`config.mk`:
```
export PLATFORM = asap7
export DESIGN_NAME = serial_reduce_imp
export DESIGN_NICKNAME = d
export VERILOG_FILES = /design/src/rtl/serial_reduce_imp.sv
export SDC_FILE = /design/constraint.sdc
export NUM_CORES = 1
export LEC_CHECK = 0
export BUFFER_PORTS_ARGS = -buffer_cell BUFx2_ASAP7_75t_R
export CAP_MARGIN = 20
export CORE_AREA = 1 1 5.1 5.3
export CORNER = BC
export DETAILED_ROUTE_END_ITERATION = 8
export DIE_AREA = 0 0 6.1 6.3
export PLACE_DENSITY = 0.76
export SLEW_MARGIN = 20
export SYNTH_ARGS = -nofsm -noshare
export SYNTH_HDL_FRONTEND = slang
export SYNTH_SLANG_ARGS = --single-unit
```
`constraint.sdc`:
```
# times in ps, capacitances in fF
create_clock -name clk -period 220 [get_ports clk]
set_input_delay 44 -clock clk [delete_from_list [all_inputs] [get_ports clk]]
set_output_delay 44 -clock clk [all_outputs]
set_load 1 [all_outputs]
```
`src/rtl/serial_reduce_imp.sv`:
```
// serial_reduce_imp: bit-serial implication fold over a handshaked vector, one bit per clock, LSB first.
// Define SERIAL_REDUCE_PIERCE_EN to swap the implication cell for a Pierce (NOR) cell.
module serial_reduce_imp #(
  parameter int COUNT_OF_BITS = 4
) (
  input  logic                     clk,
  input  logic                     rst,
  input  logic                     in_valid,
  output logic                     in_ready,
  input  logic [COUNT_OF_BITS-1:0] bitvector,
  output logic                     out_valid,
  input  logic                     out_ready,
  output logic                     reduce,
  output logic                     busy
);
  localparam int IW = $clog2(COUNT_OF_BITS) + 1;
  localparam logic [IW-1:0] LAST = IW'(COUNT_OF_BITS - 1);
  typedef enum logic [1:0] {IDLE, RUN, DONE} state_t;
  state_t state, state_nx;
  logic [COUNT_OF_BITS-1:0] sh;
  logic [IW-1:0] idx;
  logic acc, step, accept;
  generate
    if (COUNT_OF_BITS < 1) begin : g_bad_width
      $error("serial_reduce_imp: COUNT_OF_BITS must be >= 1");
    end
  endgenerate
`ifdef SERIAL_REDUCE_PIERCE_EN
  assign step = ~(sh[0] | acc);
`else
  assign step = ~sh[0] | acc;
`endif
  assign accept    = (state == IDLE) && in_valid;
  assign in_ready  = (state == IDLE);
  assign out_valid = (state == DONE);
  assign busy      = (state != IDLE);
  assign reduce    = acc;
  always_ff @(posedge clk or posedge rst)
    if (rst) state <= IDLE;
    else     state <= state_nx;
  always_comb begin
    state_nx = state;
    if (accept) state_nx = (COUNT_OF_BITS == 1) ? DONE : RUN;
    else if (state == RUN && idx == LAST) state_nx = DONE;
    else if (state == DONE && out_ready) state_nx = IDLE;
  end
  always_ff @(posedge clk or posedge rst)
    if (rst) begin
      sh  <= '0;
      acc <= 1'b0;
      idx <= '0;
    end else if (accept) begin
      sh  <= bitvector >> 1;
      acc <= bitvector[0];
      idx <= IW'(1);
    end else if (state == RUN) begin
      sh  <= sh >> 1;
      acc <= step;
      idx <= idx + 1'b1;
    end
endmodule

```
==> flow_summary.json, run 1 <==
{
  "status": "complete, no violations",
  "rrSetupSlack_ps": 57,
  "use_m2": 0.105,
  "leakage_uw": 0.00412,
  "path_buf_inv": 2,
  "clockPowerShare": 0.127,
  "hold_violations": 0,
  "vdd_drop_max_mv": 6.87,
  "reg2regPathDepth": 4,
  "grt_pass1_wl_um": 232,
  "crit_path_end_kind": "output pin",
  "cp_num_cells": 3,
  "ys_ff_latch": 9,
  "p_sw_frac": 0.404,
  "combPwrFrac": 0.462,
  "switching_power_uw": 144,
  "arrival_ps": 152,
  "dieWidth_um": 6.10,
  "initialDrtViolationCount": 4,
  "wl_per_cell_um": 1.27,
  "gp_congestion": 0.472,
  "critPathRequiredTime_ps": 176,
  "synth_seq_area_share": 0.438,
  "max_cap_viol_count": 0,
  "yosysWarnings": 1,
  "clk_transition_reported_paths_ps": 13,
  "viasPerCell": 5.22,
  "dp_hpwl_um": 102,
  "timing.final.crit_share": 0.889,
  "groute.usage.overall": 0.0492,
  "route.detailed.drc": 0,
  "worst_pin_slew_ps": 84.1,
  "vias": 553,
  "path_max_fanout": 9,
  "clock.fmax_ghz": 5.11,
  "final_common_cell": "BUFx2",
  "fin_crit_ps": 196,
  "slowest_stage": "DFFASRHQNx1",
  "grt_pass1_vias": 548,
  "hp-class": "input port to async pin",
  "cts_made_buffers": 3,
  "final_cell_mix": "15 x BUFx2, 11 x INVx1, 9 x DFFASRHQNx1, 9 x TIEHIx1, 5 x NOR2x1",
  "rsz0062_at_grt": "false",
  "wl_m4_um": 15,
  "cts.sinks": 9,
  "num_antenna_cells": 0,
  "overflow": 0,
  "cts_max_level": 1,
  "cts-resized-gates": 0,
  "start_kind": "register",
  "finalPower_uw": 357,
  "path_class": "register to output pin",
  "r2r_start": "state[0]",
  "port_buffers": 11,
  "area_growth_pct": 25.3,
  "grt_max_degree": 13,
  "root_buffer": "BUFx2",
  "finalNetCount": 85,
  "crit_end": "out_valid",
  "cts_tree": "built",
  "clockBufferDepth": 2,
  "fin_tns_setup_ps": 0,
  "wl_m3_um": 68,
  "stdcell_area_um2": 9.75,
  "crit_start": "state[1]",
  "crit_family": "flip-flops",
  "io_pins": 12,
  "drive_gt1_frac": 0.342,
  "clk_latency_ps": 28,
  "cp_cell_sequence": "INVx5 -> AND2x2 -> BUFx2",
  "cts_hold_buffers": 0,
  "rows": 15,
  "drv_slew": 0,
  "drt_wl_total_um": 135,
  "yosys.cell_types.count": 19,
  "synthCells": 55,
  "synth_area_per_cell_um2": 0.142,
  "ant_nets": 0,
  "reg2reg_to": "sh[0]",
  "place_area_um2": 9.46,
  "powerDensity_mw_per_mm2": 36600,
  "coreArea_um2": 16.4,
  "m2Wirelength_um": 43,
  "fin_skew_ps": 1.36,
  "m3_usage": 0.0903,
  "first_pass_iters": 2,
  "syn_area_um2": 7.79,
  "top_usage_layer": "M2",
  "grt_util_m4": 0.0195,
  "utilization": 0.595,
  "postCtsSetupBuffers": 0,
  "initial_core_util": 0.475,
  "seq_power_share": 0.411,
  "die_h_um": 6.30,
  "internal-power_uw": 213,
  "relSlewSlack": 0.737,
  "max_stage_delay_ps": 76,
  "die_area_um2": 38.4,
  "final-setup-viol-count": 0
}
## state kept, by name, indices dropped and copies added, names as in the netlist
| register | flops |
|---|---|
| idx | 3 |
| sh | 3 |
| state | 2 |
| reduce | 1 |
## synthesized netlist by cell type, drive strengths merged
master,instances,share of area
AND2,2,0.030
AND3,1,0.011
AO21,5,0.060
AO22,5,0.088
AOI22,1,0.019
BUF,2,0.045
DFFASRHQN,9,0.44
INV,12,0.075
NAND2,2,0.022
NOR2,5,0.056
OA21,4,0.052
OAI22,4,0.075
OR3,2,0.022
TIEHI,1,0.0056
## how the worst min path moves through the flow
stage | end
detailed placement | reduce
global route | sh[1]
floorplan | reduce
finish | sh[0]
CTS | sh[1]
global placement | reduce
## worst reg2reg max path, stage delays in order (launching register included)
cell,delay (ps)
DFFASRHQNx1,73
INVx1,32
NAND2x1,14
OAI22x1,15
AO21x2,15
## cell type report
cell class,count,area (um2)
repair buffers,11,0.802
inverters,12,0.583
fillers,95,6.65
flip-flops and latches,9,3.41
well taps,30,0.875
multi-input cells,31,3.40
tie cells,9,0.394
clock buffers,4,0.292
## metrics by stage
step | hold slack, ps | setup slack [ps] | instances
after global routing | 26.7 | 19.5 | 106
after floorplan | 41.1 | 87.5 | 63
final | 26.2 | 24.3 | 106
after detailed placement | 43.2 | 57.0 | 102
after global placement | 43.1 | 57.3 | 102
after CTS | 26.1 | 24.3 | 106
## kinds of logic after synthesis
logic type / synth area share
buffers and inverters: 0.120
DFF: 0.438
and+or+nand+nor: 0.142
AOI/OAI and AO/OA: 0.294
other: 0.00562
## per-layer routing
layer | share of wire | vias up
M1 | - | 214
M2 | 0.32 | 289
M3 | 0.50 | 38
M4 | 0.11 | 12
M5 | 0.059 | 0
M6 | 0 | 0
M7 | 0 | -
## power groups by stage
stage,combinational [uW],clock (uW),sequential (uW)
CTS,165,45.6,147
floorplan,173,0,124
detailed placement,163,0,148
global placement,162,0,147
global route,173,47.9,149
finish,165,45.4,147
Power figures use the tool's default switching activity.
==> inputs of run 2 (changes only) <==
--- a/config.mk
+++ b/config.mk
@@ -7,11 +7,10 @@
 export LEC_CHECK = 0
 export BUFFER_PORTS_ARGS = -buffer_cell BUFx2_ASAP7_75t_R
 export CAP_MARGIN = 20
-export CORE_AREA = 1 1 5.1 5.3
+export CORE_UTILIZATION = 25
 export CORNER = BC
 export DETAILED_ROUTE_END_ITERATION = 8
-export DIE_AREA = 0 0 6.1 6.3
-export PLACE_DENSITY = 0.76
+export PLACE_DENSITY = 0.49
 export SLEW_MARGIN = 20
 export SYNTH_ARGS = -nofsm -noshare
 export SYNTH_HDL_FRONTEND = slang
==> run 2 against run 1 <==
- cell count increased by 9.4%
- via count decreased by 0.54%
- first-iteration DRC count increased by 100%
- setup slack got worse by 0.51 ps
- count of clock-buffer cells in the layout unchanged
- critical endpoint unchanged
- largest cell class unchanged
==> flow_summary.json, run 2 (synthesis results as in run 1) <==
{
  "hp-class": "input port to async pin",
  "critPathRequiredTime_ps": 176,
  "cts-resized-gates": 0,
  "hold_violations": 0,
  "vdd_drop_max_mv": 12.0,
  "top_layer_used": "M5",
  "ant_nets": 0,
  "io_pins": 12,
  "drt_wl_total_um": 136,
  "viasPerCell": 4.74,
  "first_pass_iters": 2,
  "cts_tree": "built",
  "route.detailed.drc": 0,
  "fin_skew_ps": 1.60,
  "path_max_fanout": 9,
  "final_common_cell": "BUFx2",
  "wl_m4_um": 8,
  "port_buffers": 11,
  "rows": 20,
  "wl_per_cell_um": 1.17,
  "powerDensity_mw_per_mm2": 35300,
  "m2Wirelength_um": 52,
  "cts_hold_buffers": 0,
  "coreArea_um2": 29.7,
  "detailedPlace.worstSlack_ps": 54.9,
  "path_class": "register to output pin",
  "worst_pin_slew_ps": 84.2,
  "overflow": 0,
  "wl_m3_um": 65,
  "cts_max_level": 1,
  "gp_congestion": 0.457,
  "groute.usage.overall": 0.0318,
  "cts_made_buffers": 3,
  "grt_pass1_vias": 544,
  "max_cap_viol_count": 0,
  "cts.sinks": 9,
  "fin_crit_ps": 196,
  "crit_path_end_kind": "output pin",
  "initialDrtViolationCount": 8,
  "grt_max_degree": 13,
  "fin_tns_setup_ps": 0,
  "final-setup-viol-count": 0,
  "final_cell_mix": "15 x BUFx2, 11 x INVx1, 9 x DFFASRHQNx1, 9 x TIEHIx1, 5 x NOR2x1",
  "status": "complete, no violations",
  "leakage_uw": 0.00412,
  "finalNetCount": 85,
  "die_h_um": 7.58,
  "relSlewSlack": 0.737,
  "initial_core_util": 0.262,
  "root_buffer": "BUFx2",
  "dp_hpwl_um": 108,
  "dieWidth_um": 7.58,
  "drv_slew": 0,
  "postCtsSetupBuffers": 0,
  "clk_transition_reported_paths_ps": 13,
  "clockBufferDepth": 2,
  "area_growth_pct": 29.0,
  "vias": 550,
  "rsz0062_at_grt": "false",
  "grt_pass1_wl_um": 226,
  "clock.fmax_ghz": 5.10,
  "num_antenna_cells": 0,
  "arrival_ps": 152,
  "setup_slack_ps": 23.8,
  "clk_latency_ps": 28,
  "reg.largest.list": "idx: 3 flops, sh: 3 flops, state: 2 flops",
  "timing.final.crit_share": 0.892,
  "start_kind": "register",
  "die_area_um2": 57.5,
  "nFillCells": 144,
  "drive_gt1_frac": 0.342,
  "rrSetupSlack_ps": 58
}
-- run 2: cell counts in the layout (fill, tap and decap cells not counted) --
Identical to the previous run, type by type.
-- run 2: path summary, 6_finish.rpt --
path | start | endpoint | depth (start not counted)
min in group clk | out_ready | state[1] | 3
max reg2reg | state[0] | idx[0] | 3
min | rst | idx[2] | 2
max in group asynchronous | rst | state[0] | 2
max | state[1] | out_valid | 3
min reg2reg | reduce | reduce | 1
-- run 2: critical path, stage by stage, from the launching register on --
cell and delay, ps:
DFFASRHQNx1 75, INVx5 16, AND2x2 17, BUFx2 13
-- run 2: power breakdown --
group	leakage, uW	internal, uW	total, uW	switching (uW)
registers	0.00103	96.7	146	49.2
logic	0.00292	91.8	163	71.1
clock network	0.000174	24.0	45.6	21.6
total	0.00412	213	354	142
-- run 2: layout make-up --
type / count / area [um2] / share of cell area
well taps: 40 / 1.17 / 0.116
inverters: 12 / 0.583 / 0.0581
tie cells: 9 / 0.394 / 0.0392
repair buffers: 11 / 0.802 / 0.0798
multi-input cells: 31 / 3.40 / 0.338
flip-flops and latches: 9 / 3.41 / 0.340
clock buffers: 4 / 0.292 / 0.0290
-- run 2: metrics by stage --
stage / cell area (um2) / power, uW / hold slack (ps) / cells / util
floorplan: 8.14 / 297 / 41.1 / 63 / -
global placement: 9.75 / 312 / 42.8 / 112 / 0.328
detailed placement: 9.75 / 312 / 42.9 / 112 / 0.328
CTS: 10.0 / 358 / 26.6 / 116 / 0.338
global route: 10.0 / 370 / 27.0 / 116 / 0.338
finish: 10.0 / 354 / 26.1 / 116 / 0.338
-- run 2: routing by layer --
metal	vias up	global-route usage
M7	-	0
M6	0	0
M5	0	0.0160
M4	13	0.0143
M3	29	0.0635
M2	294	0.0619
M1	214	-
==> inputs of run 3 (changes only) <==
--- a/config.mk
+++ b/config.mk
@@ -9,8 +9,9 @@
 export CAP_MARGIN = 20
 export CORE_UTILIZATION = 25
 export CORNER = BC
+export CTS_CLUSTER_SIZE = 28
 export DETAILED_ROUTE_END_ITERATION = 8
-export PLACE_DENSITY = 0.49
+export PLACE_DENSITY = 0.51
 export SLEW_MARGIN = 20
 export SYNTH_ARGS = -nofsm -noshare
 export SYNTH_HDL_FRONTEND = slang
==> constraint.sdc (replaced) <==
# times in ps, capacitances in fF
create_clock -name clk -period 175 [get_ports clk]
set_input_delay 35 -clock clk [delete_from_list [all_inputs] [get_ports clk]]
set_output_delay 35 -clock clk [all_outputs]
set_load 1 [all_outputs]
==> run 3 against run 2 <==
- routed wire length unchanged
- setup slack got worse by 7.3 ps
- via count up 0.91%
- global-route usage rose by 0.062 points
- combinational power is 54% higher
- hold slack got worse by 8.9 ps
- flip-flop and latch count did not move
- design area is 4.1% higher
- die area did not move
- register-to-register slack got worse by 22 ps
- first-iteration DRC count rose by 13%
- largest power group unchanged
- cell count grew 3.4%
==> flow_summary.json, run 3 (synthesis results as in run 1) <==
{
  "worst_hold_slack_ps": 17.2,
  "final-setup-viol-count": 0,
  "die_h_um": 7.58,
  "area_growth_pct": 34.3,
  "drt_wl_total_um": 136,
  "reg2regPathDepth": 6,
  "seq_power_share": 0.339,
  "grt_pass1_wl_um": 231,
  "path_max_fanout": 6,
  "cts-resized-gates": 0,
  "cts.sinks": 9,
  "powerDensity_mw_per_mm2": 44700,
  "root_buffer": "BUFx2",
  "cts_made_buffers": 3,
  "first_pass_iters": 2,
  "initial_core_util": 0.262,
  "path_buf_inv": 3,
  "fin_skew_ps": 1.65,
  "rsz0062_at_grt": "false",
  "cts_tree": "built",
  "clk_transition_reported_paths_ps": 14,
  "p_sw_frac": 0.391,
  "rrSetupSlack_ps": 35,
  "cts_hold_buffers": 0,
  "hold_violations": 0,
  "final_cell_mix": "15 x BUFx2, 11 x INVx1, 9 x DFFASRHQNx1, 9 x TIEHIx1, 5 x NOR2x1",
  "route.detailed.drc": 0,
  "die_area_um2": 57.5,
  "reg2reg_to": "sh[0]",
  "viasPerCell": 4.63,
  "worst_pin_slew_ps": 58.5,
  "crit_path_end_kind": "output pin",
  "combPwrFrac": 0.538,
  "clock.fmax_ghz": 6.31,
  "leakage_uw": 0.00459,
  "clk_latency_ps": 28,
  "max_stage_delay_ps": 42,
  "coreArea_um2": 29.7,
  "vias": 555,
  "fin_tns_setup_ps": 0,
  "hp-class": "input port to async pin",
  "drive_gt1_frac": 0.375,
  "critPathRequiredTime_ps": 140,
  "grt_pass1_vias": 526,
  "rows": 20,
  "dp_hpwl_um": 109,
  "wl_per_cell_um": 1.13,
  "status": "complete, no violations",
  "grt_max_degree": 10,
  "cp_cell_sequence": "BUFx6f -> INVx5 -> AND2x2 -> BUFx2",
  "arrival_ps": 123,
  "crit_family": "flip-flops",
  "overflow": 0,
  "reg.largest.list": "idx: 3 flops, sh: 3 flops, state: 2 flops",
  "r2r_start": "state[1]",
  "drv_slew": 0,
  "final_common_cell": "BUFx2",
  "internal-power_uw": 284,
  "clockPowerShare": 0.123,
  "cts_max_level": 1,
  "num_antenna_cells": 0,
  "path_class": "register to output pin",
  "fin_crit_ps": 158,
  "io_pins": 12,
  "max_cap_viol_count": 0,
  "port_buffers": 11,
  "timing.final.crit_share": 0.906,
  "switching_power_uw": 183,
  "dieWidth_um": 7.58,
  "finalNetCount": 89,
  "initialDrtViolationCount": 9,
  "groute.usage.overall": 0.0324,
  "relSlewSlack": 0.817,
  "slowest_stage": "DFFASRHQNx1",
  "vdd_drop_max_mv": 14.0,
  "ant_nets": 0,
  "clockBufferDepth": 2,
  "gp_congestion": 0.477,
  "start_kind": "register"
}
run 3: through the flow:
stage / cell area (um2) / power, uW / std cells / util / setup slack (ps)
3_3_place_gp: 9.93 / 401 / 114 / 0.334 / 33.3
4_1_cts: 10.5 / 471 / 120 / 0.351 / 16.2
3_5_place_dp: 9.93 / 401 / 114 / 0.334 / 32.1
6_report: 10.5 / 467 / 120 / 0.351 / 16.5
5_1_grt: 10.5 / 487 / 120 / 0.351 / 12.1
2_1_floorplan: 8.14 / 373 / 63 / - / 48.9
run 3: metal layers:
layer | track usage | part of all wire | wire length, um
M2 | 0.0716 | 0.42 | 57
M6 | 0 | 0 | 0
M7 | 0 | 0 | 0
M4 | 0.0228 | 0.11 | 15
M3 | 0.0532 | 0.40 | 55
M5 | 0.0138 | 0.059 | 8
run 3: what timing repair did:
item,4_1_cts,5_1_grt
endpoints found under the hold margin,0,0
endpoints found under the setup margin,1,0
setup buffers,2,0
run 3: worst reg2reg max path: stages, from the launching register on:
cell,delay [ps]
DFFASRHQNx1,43
BUFx6f,17
BUFx3,16
BUFx3,16
NAND2x1,11
OAI22x1,12
AO21x2,14
run 3: power groups by stage:
stage,clock (uW),sequential [uW],combinational (uW)
after floorplan,0,156,217
after global placement,0,169,231
after detailed placement,0,170,231
after CTS,58.6,159,253
after global routing,61.5,161,264
final,57.4,159,251
run 3: cell type report:
cell class                 count  area, um2
fill                         159       19.3
tap                           40       1.17
inverter                      12      0.583
timing repair buffer          15       1.21
clock buffer                   4      0.292
sequential                     9       3.41
multi-input combinational     31       3.40
tie                            9      0.394
run 3: worst max path at each step:
stage / end / slack (ps) / cells after the start / start
2_1_floorplan: idx[2] / 49 / 4 / idx[1]
3_3_place_gp: out_valid / 33 / 3 / state[1]
3_5_place_dp: out_valid / 32 / 3 / state[1]
4_1_cts: out_valid / 16 / 4 / state[1]
5_1_grt: in_ready / 12 / 3 / state[0]
6_report: out_valid / 17 / 4 / state[1]
